===== src/rtl/seq_divider16_if.sv =====
// Handshake and result bundle for the sequential divider.
// The requester drives start/operands; the divider returns status and results.
interface seq_divider16_if #(
  parameter int WIDTH = 16
);
  logic             start;
  logic [WIDTH-1:0] dividend;
  logic [WIDTH-1:0] divisor;
  logic             busy;
  logic             done;
  logic [WIDTH-1:0] quotient;
  logic [WIDTH-1:0] remainder;
  logic             div_by_zero;

  modport master (
    output start, dividend, divisor,
    input  busy, done, quotient, remainder, div_by_zero
  );

  modport slave (
    input  start, dividend, divisor,
    output busy, done, quotient, remainder, div_by_zero
  );
endinterface


===== src/rtl/seq_divider16.sv =====
// Multi-cycle unsigned restoring divider: one trial subtraction per clock,
// built as a two's-complement add whose carry-out decides keep or restore.
module seq_divider16 #(
  parameter int WIDTH = 16,
  parameter int CNT_W = 5
) (
  input  logic              clk,
  input  logic              rst,
  seq_divider16_if.slave    bus
);
  typedef enum logic [1:0] {
    IDLE = 2'd0,
    RUN  = 2'd1,
    DONE = 2'd2
  } state_t;

  state_t           state_r, state_s;
  logic [WIDTH-1:0] q_r, q_s;
  logic [WIDTH-1:0] d_r, d_s;
  logic [WIDTH:0]   rem_r, rem_s;
  logic [CNT_W-1:0] cnt_r, cnt_s;
  logic             busy_r, busy_s;
  logic             done_r, done_s;
  logic [WIDTH-1:0] quotient_r, quotient_s;
  logic [WIDTH-1:0] remainder_r, remainder_s;
  logic             dbz_r, dbz_s;
  logic [WIDTH:0]   shifted_s;
  logic [WIDTH+1:0] trial_s;

  // S + ~{0,D} + 1; bit WIDTH+1 is the carry-out, set exactly when S >= D
  function automatic logic [WIDTH+1:0] trial_sub(input logic [WIDTH:0] s,
                                                 input logic [WIDTH-1:0] d);
    logic [WIDTH:0] d_inv;
    d_inv = ~{1'b0, d};
    return {1'b0, s} + {1'b0, d_inv} + {{(WIDTH+1){1'b0}}, 1'b1};
  endfunction

  // Next-state, datapath step and result capture
  always_comb begin
    state_s     = state_r;
    q_s         = q_r;
    d_s         = d_r;
    rem_s       = rem_r;
    cnt_s       = cnt_r;
    busy_s      = busy_r;
    done_s      = 1'b0;
    quotient_s  = quotient_r;
    remainder_s = remainder_r;
    dbz_s       = dbz_r;
    shifted_s   = {rem_r[WIDTH-1:0], q_r[WIDTH-1]};
    trial_s     = trial_sub(shifted_s, d_r);
    case (state_r)
      IDLE: begin
        busy_s = 1'b0;
        if (bus.start) begin
          q_s   = bus.dividend;
          d_s   = bus.divisor;
          rem_s = {(WIDTH+1){1'b0}};
          cnt_s = {CNT_W{1'b0}};
          if (bus.divisor != {WIDTH{1'b0}}) begin
            state_s = RUN;
            busy_s  = 1'b1;
          end else begin
            state_s     = DONE;
            done_s      = 1'b1;
            quotient_s  = {WIDTH{1'b1}};
            remainder_s = bus.dividend;
            dbz_s       = 1'b1;
          end
        end else begin
          state_s = IDLE;
        end
      end
      RUN: begin
        if (trial_s[WIDTH+1]) begin
          rem_s = trial_s[WIDTH:0];
          q_s   = {q_r[WIDTH-2:0], 1'b1};
        end else begin
          rem_s = shifted_s;
          q_s   = {q_r[WIDTH-2:0], 1'b0};
        end
        cnt_s = cnt_r + {{(CNT_W-1){1'b0}}, 1'b1};
        if (cnt_r == CNT_W'(WIDTH-1)) begin
          state_s     = DONE;
          busy_s      = 1'b0;
          done_s      = 1'b1;
          quotient_s  = q_s;
          remainder_s = rem_s[WIDTH-1:0];
          dbz_s       = 1'b0;
        end else begin
          state_s = RUN;
        end
      end
      DONE: begin
        state_s = IDLE;
        busy_s  = 1'b0;
      end
      default: begin
        state_s = IDLE;
        busy_s  = 1'b0;
      end
    endcase
  end

  // State and output registers; reset discards any in-flight operation
  always_ff @(posedge clk or posedge rst) begin
    if (rst) begin
      state_r     <= IDLE;
      q_r         <= {WIDTH{1'b0}};
      d_r         <= {WIDTH{1'b0}};
      rem_r       <= {(WIDTH+1){1'b0}};
      cnt_r       <= {CNT_W{1'b0}};
      busy_r      <= 1'b0;
      done_r      <= 1'b0;
      quotient_r  <= {WIDTH{1'b0}};
      remainder_r <= {WIDTH{1'b0}};
      dbz_r       <= 1'b0;
    end else begin
      state_r     <= state_s;
      q_r         <= q_s;
      d_r         <= d_s;
      rem_r       <= rem_s;
      cnt_r       <= cnt_s;
      busy_r      <= busy_s;
      done_r      <= done_s;
      quotient_r  <= quotient_s;
      remainder_r <= remainder_s;
      dbz_r       <= dbz_s;
    end
  end

  assign bus.busy        = busy_r;
  assign bus.done        = done_r;
  assign bus.quotient    = quotient_r;
  assign bus.remainder   = remainder_r;
  assign bus.div_by_zero = dbz_r;
endmodule


===== src/flat_wrapper.sv =====
// flat-port wrapper written by rule: the top's interface ports become plain ports
module seq_divider16_flat 
#(
  parameter int WIDTH = 16,
  parameter int CNT_W = 5
)
  (clk, rst, bus_start, bus_dividend, bus_divisor, bus_busy, bus_done, bus_quotient, bus_remainder, bus_div_by_zero);
  seq_divider16_if #(.WIDTH(WIDTH)) bus_i ();
  input  logic clk;
  input  logic rst;
  input wire logic [$bits(bus_i.start)-1:0] bus_start;
  input wire logic [$bits(bus_i.dividend)-1:0] bus_dividend;
  input wire logic [$bits(bus_i.divisor)-1:0] bus_divisor;
  output wire logic [$bits(bus_i.busy)-1:0] bus_busy;
  output wire logic [$bits(bus_i.done)-1:0] bus_done;
  output wire logic [$bits(bus_i.quotient)-1:0] bus_quotient;
  output wire logic [$bits(bus_i.remainder)-1:0] bus_remainder;
  output wire logic [$bits(bus_i.div_by_zero)-1:0] bus_div_by_zero;
  assign bus_i.start = bus_start;
  assign bus_i.dividend = bus_dividend;
  assign bus_i.divisor = bus_divisor;
  assign bus_busy = bus_i.busy;
  assign bus_done = bus_i.done;
  assign bus_quotient = bus_i.quotient;
  assign bus_remainder = bus_i.remainder;
  assign bus_div_by_zero = bus_i.div_by_zero;
  seq_divider16 #(.WIDTH(WIDTH), .CNT_W(CNT_W)) u_core (.clk(clk), .rst(rst), .bus(bus_i));
endmodule

===== config.mk =====
export PLATFORM = ihp-sg13g2
export DESIGN_NAME = seq_divider16_flat
export DESIGN_NICKNAME = d
export VERILOG_FILES = /design/src/rtl/seq_divider16_if.sv /design/src/rtl/seq_divider16.sv /design/src/flat_wrapper.sv
export SDC_FILE = /design/constraint.sdc
export NUM_CORES = 1
export LEC_CHECK = 0
export ABC_CLOCK_PERIOD_IN_PS = 2300
export BUFFER_PORTS_ARGS = -buffer_cell sg13g2_buf_2
export CAP_MARGIN = 20
export CORE_MARGIN = 24
export CORE_UTILIZATION = 58
export CTS_CLUSTER_SIZE = 8
export DETAILED_ROUTE_END_ITERATION = 12
export GPL_TIMING_DRIVEN = 1
export PLACE_DENSITY = 0.82
export SYNTH_ARGS = -nofsm -noshare
export SYNTH_HDL_FRONTEND = slang
export SYNTH_SLANG_ARGS = --single-unit

===== constraint.sdc =====
create_clock -name clk -period 2.3 [get_ports clk]
set_input_delay 0.23 -clock clk [delete_from_list [all_inputs] [get_ports clk]]
set_output_delay 0.23 -clock clk [all_outputs]
set_load 0.02 [all_outputs]

==> flow_summary.json, run 1 <==
{
  "status": "finished with violations",
  "violations": "fanout limit",
  "drcViolationCount": 0,
  "drt-pass1-iter-count": 5,
  "path_delay_family": "simple AND/OR/NAND/NOR gates",
  "drt_iter0_drc": 278,
  "num_vias": 4755,
  "cts.clk_slew.worst_paths_ns": 0.04,
  "grt.overflow.total": 0,
  "multi_input_area_um2": 4318,
  "fmax_mhz": 477.2,
  "finalWirelength_um": 18950,
  "vdd_ir_drop_max_uv": 30600,
  "avgSynthCellArea_um2": 15.56,
  "port_buffers": 69,
  "crit_slowest_cell": "dfrbpq_1",
  "cp_num_cells": 12,
  "clkSinkCount": 89,
  "holdBufCountCts": 0,
  "synth_fp_nets": 629,
  "num_tap_cells": 0,
  "busiest_layer": "Metal2",
  "cp-start-kind": "flop",
  "synth_top_area_cell": "dfrbpq_1",
  "r2r_setup_slack_ns": 0.20,
  "fin_nets": 731,
  "p_leak_nw": 366.1,
  "use_metal2": 0.2080,
  "period_minus_slack_ns": 2.095,
  "total_power_mw": 7.732,
  "hpwl_um": 15110,
  "cp_max_fo": 8,
  "rsz0062_at_grt": "false",
  "setup-violations-final": 0,
  "htreeDepth": 4,
  "gp_congestion": 0.5387,
  "grt_pass1_vias": 4646,
  "arrival_ns": 2.30,
  "slowest_delay_ns": 0.21,
  "slew_headroom": 0.8687,
  "r2r_cells": 12,
  "synthToLayoutAreaGrowth_pct": 11.42,
  "synth_warnings": 1,
  "finalCritPeriodShare": 0.9111,
  "drv_fanout": 1,
  "grt.total_usage": 0.08357,
  "grt_max_degree": 17,
  "worstMarginPinSlew_ns": 0.3292,
  "gr-usage-metal3": 0.1343,
  "ys_ff_latch": 89,
  "die_x_um": 174.2,
  "die_area_um2": 30360,
  "fin_ws_ns": 0.2046,
  "ctsLongestPathBuffers": 2,
  "min_path_type": "in2reg",
  "start_util": 0.6076,
  "setup-tns-final_ns": 0,
  "crit_type": "reg2reg",
  "synthDistinctLibCells": 34,
  "diodes": 0,
  "ctsResizeCount": 0,
  "numCtsBuffers": 17,
  "fp-row-count": 32,
  "regArea_um2": 4360,
  "die_height_um": 174.2,
  "grt_pass1_wl_um": 29890,
  "cap_viol_max_count": 0,
  "report.final.slew_viol_count": 0,
  "synth_area_um2": 9243,
  "cts_setup_buffers": 0,
  "metal4_usage": 0,
  "postSynthCellCount": 594,
  "antenna_found_initial": 0,
  "critPathCapture": "u_core.bus.remainder[12]",
  "drive_gt1_frac": 0.1469,
  "synth_top_area_frac": 0.4718,
  "cts_tree": "done",
  "r2r-start": "u_core.d_r[9]",
  "coreArea_um2": 15210,
  "hold_viol_final": 0,
  "crit_buf_inv": 3,
  "worstPathRequired_ns": 2.51,
  "final_core_util": 0.6770,
  "cts_root_buffer": "buf_4",
  "finClkSkew_ns": 0.004878,
  "path_cells": "buf_1 -> nand2b_1 -> nand4_1 -> nor4_2 -> a221oi_1 -> a21oi_2 -> a22oi_1 -> nand2b_1 -> buf_4 -> buf_1 -> a221oi_1 -> nand4_1",
  "cp-end-kind": "flop",
  "worstSetupStartpoint": "u_core.d_r[9]",
  "pre_cts_slack_ns": 0.1997,
  "synth_top_flop_cell": "dfrbpq_1",
  "synth_area_leaders": "dfrbpq_1 47%, o21ai_1 6.6%, a21oi_1 4.8%",
  "ys_seq_area_frac": 0.4718,
  "insertion_delay_ns": 0.34,
  "ant_nets": 0,
  "nFillCells": 747,
  "io_pins": 70,
  "powerDensity_nw_per_um2": 750.7,
  "wire_per_inst_um": 27.03,
  "timing.rr.end": "u_core.bus.remainder[12]",
  "hold_slack_ns": 0.05602,
  "viasPerCell": 6.783
}
==> state kept, by name, indices dropped and copies added, names as in the netlist <==
signal / flops
u_core.q_r: 16
u_core.bus.div_by_zero: 1
u_core.state_r: 1
u_core.d_r: 16
u_core.rem_r: 16
u_core.bus.busy: 1
u_core.bus.quotient: 16
u_core.bus.done: 1
u_core.bus.remainder: 16
u_core.cnt_r: 5
==> area by class of cell <==
type | instances | share of cell area
Clock buffer | 17 | 0.03806
Multi-Input combinational cell | 437 | 0.4193
Clock inverter | 7 | 0.003700
Inverter | 23 | 0.01216
Timing Repair Buffer | 128 | 0.1034
Sequential cell | 89 | 0.4234
==> worst min-delay path by stage <==
stage / start / end / slack, ns / cells past startpoint
global placement: u_core.bus.quotient[0] / u_core.bus.quotient[0] / 0.29 / 2
floorplan: u_core.rem_r[15] / u_core.rem_r[15] / 0.29 / 2
finish: bus_divisor[14] / u_core.d_r[14] / 0.06 / 3
global route: bus_divisor[13] / u_core.d_r[13] / 0.01 / 3
detailed placement: u_core.bus.quotient[14] / u_core.bus.quotient[14] / 0.29 / 2
CTS: bus_divisor[14] / u_core.d_r[14] / 0.03 / 3
==> per-stage QoR <==
step                      area, um2  std cells
after floorplan                9243        594
after global placement         9869        677
after detailed placement       9869        677
after CTS                     10300        701
after global routing          10300        701
final                         10300        701
==> cells by family after synthesis <==
kind of cell	share of synthesized area
and+or+nand+nor	0.2409
muxes	0.02356
AOI/OAI and AO/OA	0.1713
DFF	0.4718
buffers and inverters	0.06106
xor gates and xnor gates	0.03141
==> cells in the mapped netlist, types with 4 or more instances <==
library cell,instances
dfrbpq_1,89
o21ai_1,67
nor2_1,55
a21oi_1,49
nand2_1,46
nand2b_1,33
buf_1,28
nor3_1,24
inv_1,23
a22oi_1,21
nand3_1,17
xnor2_1,16
nor2b_1,14
mux2_1,12
a221oi_1,11
and2_1,10
nand4_1,10
a21o_1,9
buf_2,7
buf_4,7
nor4_1,7
or4_1,7
nor2b_2,5
nand3b_1,4
xor2_1,4
==> where the power goes <==
| part | switching [mW] | total, mW | internal [mW] |
|---|---|---|---|
| logic | 1.95 | 3.27 | 1.32 |
| clock network | 0.384 | 0.918 | 0.534 |
| registers | 0.420 | 3.54 | 3.12 |
| total | 2.76 | 7.73 | 4.97 |
==> per-layer routing <==
layer,up-vias,routed length (um),share of wire
Metal5,-,41,0.0022
Metal4,4,858,0.045
Metal3,168,8673,0.46
Metal2,2230,9376,0.49
Metal1,2353,-,-
==> worst reg2reg max path: stages (launching register included) <==
cell and delay [ns]:
dfrbpq_1 0.21, buf_1 0.13, nand2b_1 0.10, nand4_1 0.21
nor4_2 0.18, a221oi_1 0.11, a21oi_2 0.11, a22oi_1 0.16
nand2b_1 0.18, buf_4 0.13, buf_1 0.12, a221oi_1 0.18
nand4_1 0.13
==> placed cells by master (no fill, tap or decap), types with 2 or more instances in the layout <==
cell type	n
a21o_1	9
a21oi_1	49
a21oi_2	2
a221oi_1	11
a22oi_1	21
and2_1	10
and3_1	3
buf_1	56
buf_2	71
buf_4	2
buf_8	16
dfrbpq_1	89
inv_1	30
mux2_1	12
nand2_1	46
nand2b_1	33
nand2b_2	2
nand3_1	17
nand3b_1	4
nand4_1	10
nor2_1	55
nor2b_1	14
nor2b_2	5
nor3_1	24
nor4_1	7
nor4_2	3
o21ai_1	67
or2_1	2
or3_1	2
or4_1	7
xnor2_1	16
xor2_1	4
No activity file was read; power rests on OpenSTA's default activity.
==> run 2: changes to the inputs <==
Settings changed: ABC_AREA set to 1, CORE_UTILIZATION 58 to 57.
==> flow_summary.json, run 2 <==
{
  "status": "finished with violations",
  "violations": "fanout limit",
  "wl_metal4_um": 550,
  "hpwl_um": 12370,
  "gp_congestion": 0.5281,
  "vdd_ir_drop_max_uv": 10590,
  "multi_input_area_um2": 3304,
  "rsz0062_at_grt": "false",
  "cts_tree": "done",
  "r2r-start": "u_core.d_r[0]",
  "p_leak_nw": 312.8,
  "timing.rr.end": "u_core.bus.remainder[5]",
  "setup-violations-final": 0,
  "finalCritPeriodShare": 0.9092,
  "final_cell_mix": "115 x nand2_1, 89 x dfrbpq_1, 71 x buf_2",
  "synth_top_flop_cell": "dfrbpq_1",
  "place_inst": 615,
  "total_power_mw": 7.089,
  "synth_top_area_cell": "dfrbpq_1",
  "synth_top_area_frac": 0.5403,
  "fin_cells": 645,
  "start_util": 0.6003,
  "synth_fp_nets": 559,
  "synth_area_um2": 8070,
  "clkSinkCount": 89,
  "ys_seq_area_frac": 0.5403,
  "regArea_um2": 4360,
  "arrival_ns": 2.31,
  "io_pins": 70,
  "grt.overflow.total": 0,
  "finalWirelength_um": 15340,
  "diodes": 0,
  "worstMarginPinSlew_ns": 0.3497,
  "coreArea_um2": 13440,
  "drt_iter0_drc": 249,
  "cp-start-kind": "flop",
  "num_tap_cells": 0,
  "die_area_um2": 27890,
  "fp-row-count": 30,
  "wl_metal2_um": 8015,
  "drive_gt1_frac": 0.1674,
  "ctsLongestPathBuffers": 2,
  "cp-end-kind": "flop",
  "htreeDepth": 4,
  "period_minus_slack_ns": 2.091,
  "avgSynthCellArea_um2": 15.40,
  "drcViolationCount": 0,
  "postLayoutCellArea_um2": 9319,
  "fin_nets": 675,
  "insertion_delay_ns": 0.34,
  "num_vias": 3840,
  "grt_max_degree": 17,
  "wl_metal3_um": 6772,
  "grt.total_usage": 0.07536,
  "synthDistinctLibCells": 27,
  "slew_headroom": 0.8605,
  "fin_ws_ns": 0.2088,
  "synth_warnings": 1,
  "hold_viol_final": 0,
  "ys_ff_latch": 89,
  "ant_nets": 0,
  "grt_pass1_vias": 3865,
  "grt_pass1_wl_um": 24450,
  "r2r_cells": 25,
  "port_buffers": 69,
  "setup-tns-final_ns": 0,
  "min_path_cells": 3,
  "nFillCells": 644,
  "synthTopCellsByCount": "115 x nand2_1, 89 x dfrbpq_1, 60 x nor2_1",
  "cap_viol_max_count": 0,
  "die_height_um": 167.0,
  "crit_type": "reg2reg",
  "viasPerCell": 5.953,
  "fmax_mhz": 478.2,
  "hold_end": "u_core.d_r[5]",
  "finClkSkew_ns": 0.003515,
  "cts_root_buffer": "buf_4",
  "cts.clk_slew.worst_paths_ns": 0.03,
  "postSynthCellCount": 524,
  "synthToLayoutAreaGrowth_pct": 15.47,
  "wire_per_inst_um": 23.78,
  "dpl_cell_area_um2": 8836,
  "worstPathRequired_ns": 2.52,
  "die_x_um": 167.0,
  "pre_cts_slack_ns": 0.1070,
  "yosysMostFrequentCell": "nand2_1",
  "hp-start": "bus_divisor[5]",
  "drt-pass1-iter-count": 4,
  "numCtsBuffers": 17,
  "drv_fanout": 1,
  "powerDensity_nw_per_um2": 760.7,
  "final_common_cell": "nand2_1",
  "cp_max_fo": 8,
  "report.final.slew_viol_count": 0,
  "antenna_found_initial": 0,
  "synth_area_leaders": "dfrbpq_1 54%, nand2_1 10%, nor2_1 5.4%",
  "min_path_type": "in2reg",
  "r2r_setup_slack_ns": 0.21,
  "final_core_util": 0.6931,
  "hold_slack_ns": 0.06029
}
run 2: area by class of cell:
class | instances | area share
multi-input combinational | 372 | 0.3546
sequential | 89 | 0.4679
clock buffer | 17 | 0.04206
timing repair buffer | 119 | 0.1065
inverter | 41 | 0.02492
clock inverter | 7 | 0.004089
run 2: worst max-delay path by stage:
stage                              from  depth (start not counted)                 endpoint  slack [ns]
after floorplan                     rst                          1          u_core.bus.busy        0.32
after global routing      u_core.d_r[0]                         25  u_core.bus.remainder[1]       0.008
after CTS                 u_core.d_r[0]                         25  u_core.bus.remainder[5]        0.08
after detailed placement  u_core.d_r[0]                         25  u_core.bus.remainder[5]        0.11
final                     u_core.d_r[0]                         25  u_core.bus.remainder[5]        0.21
after global placement    u_core.d_r[0]                         25  u_core.bus.remainder[7]        0.26
run 2: logic make-up after synthesis:
kind of cell,count (synthesis),synth area share
AOI/OAI and AO/OA,78,0.09369
xor gates and xnor gates,12,0.02158
buffers and inverters,63,0.05104
DFF,89,0.5403
muxes,9,0.02024
and+or+nand+nor,273,0.2732
run 2: layer usage:
metal | up-vias | global-route usage | share of wire
Metal1 | 2013 | - | -
Metal2 | 1727 | 0.1910 | 0.52
Metal3 | 100 | 0.1185 | 0.44
Metal4 | 0 | 0 | 0.036
Metal5 | - | 0 | 0
run 2: repair_timing:
item                       CTS  global route
setup buffers                0             6
resized for setup            0             3
hold buffers                 0             0
setup endpoints to repair    0            18
run 2: worst max-delay path, cell delays in order (launching register included):
cell and delay (ns):
dfrbpq_1 0.21, inv_2 0.05, nor2_2 0.07, o21ai_1 0.12, nand2_2 0.05, nand2_2 0.07, nand2_2 0.04, nand3_1 0.13
nand3_1 0.10, nand2_2 0.06, nand3_1 0.05, nand2_2 0.06, nand2_2 0.04, nand2_2 0.06, nand2_2 0.04, nand2_2 0.06
nand2_2 0.04, nand2_2 0.05, nand2_2 0.06, nand2_2 0.08, nor2_2 0.11, inv_4 0.05, buf_2 0.12, o21ai_1 0.14
nand2_1 0.08, nand2_1 0.04
run 2: report_power, final:
part | switching, mW | total [mW] | internal (mW)
Combinational | 1.71 | 2.79 | 1.08
Clock | 0.380 | 0.914 | 0.534
Sequential | 0.246 | 3.38 | 3.13
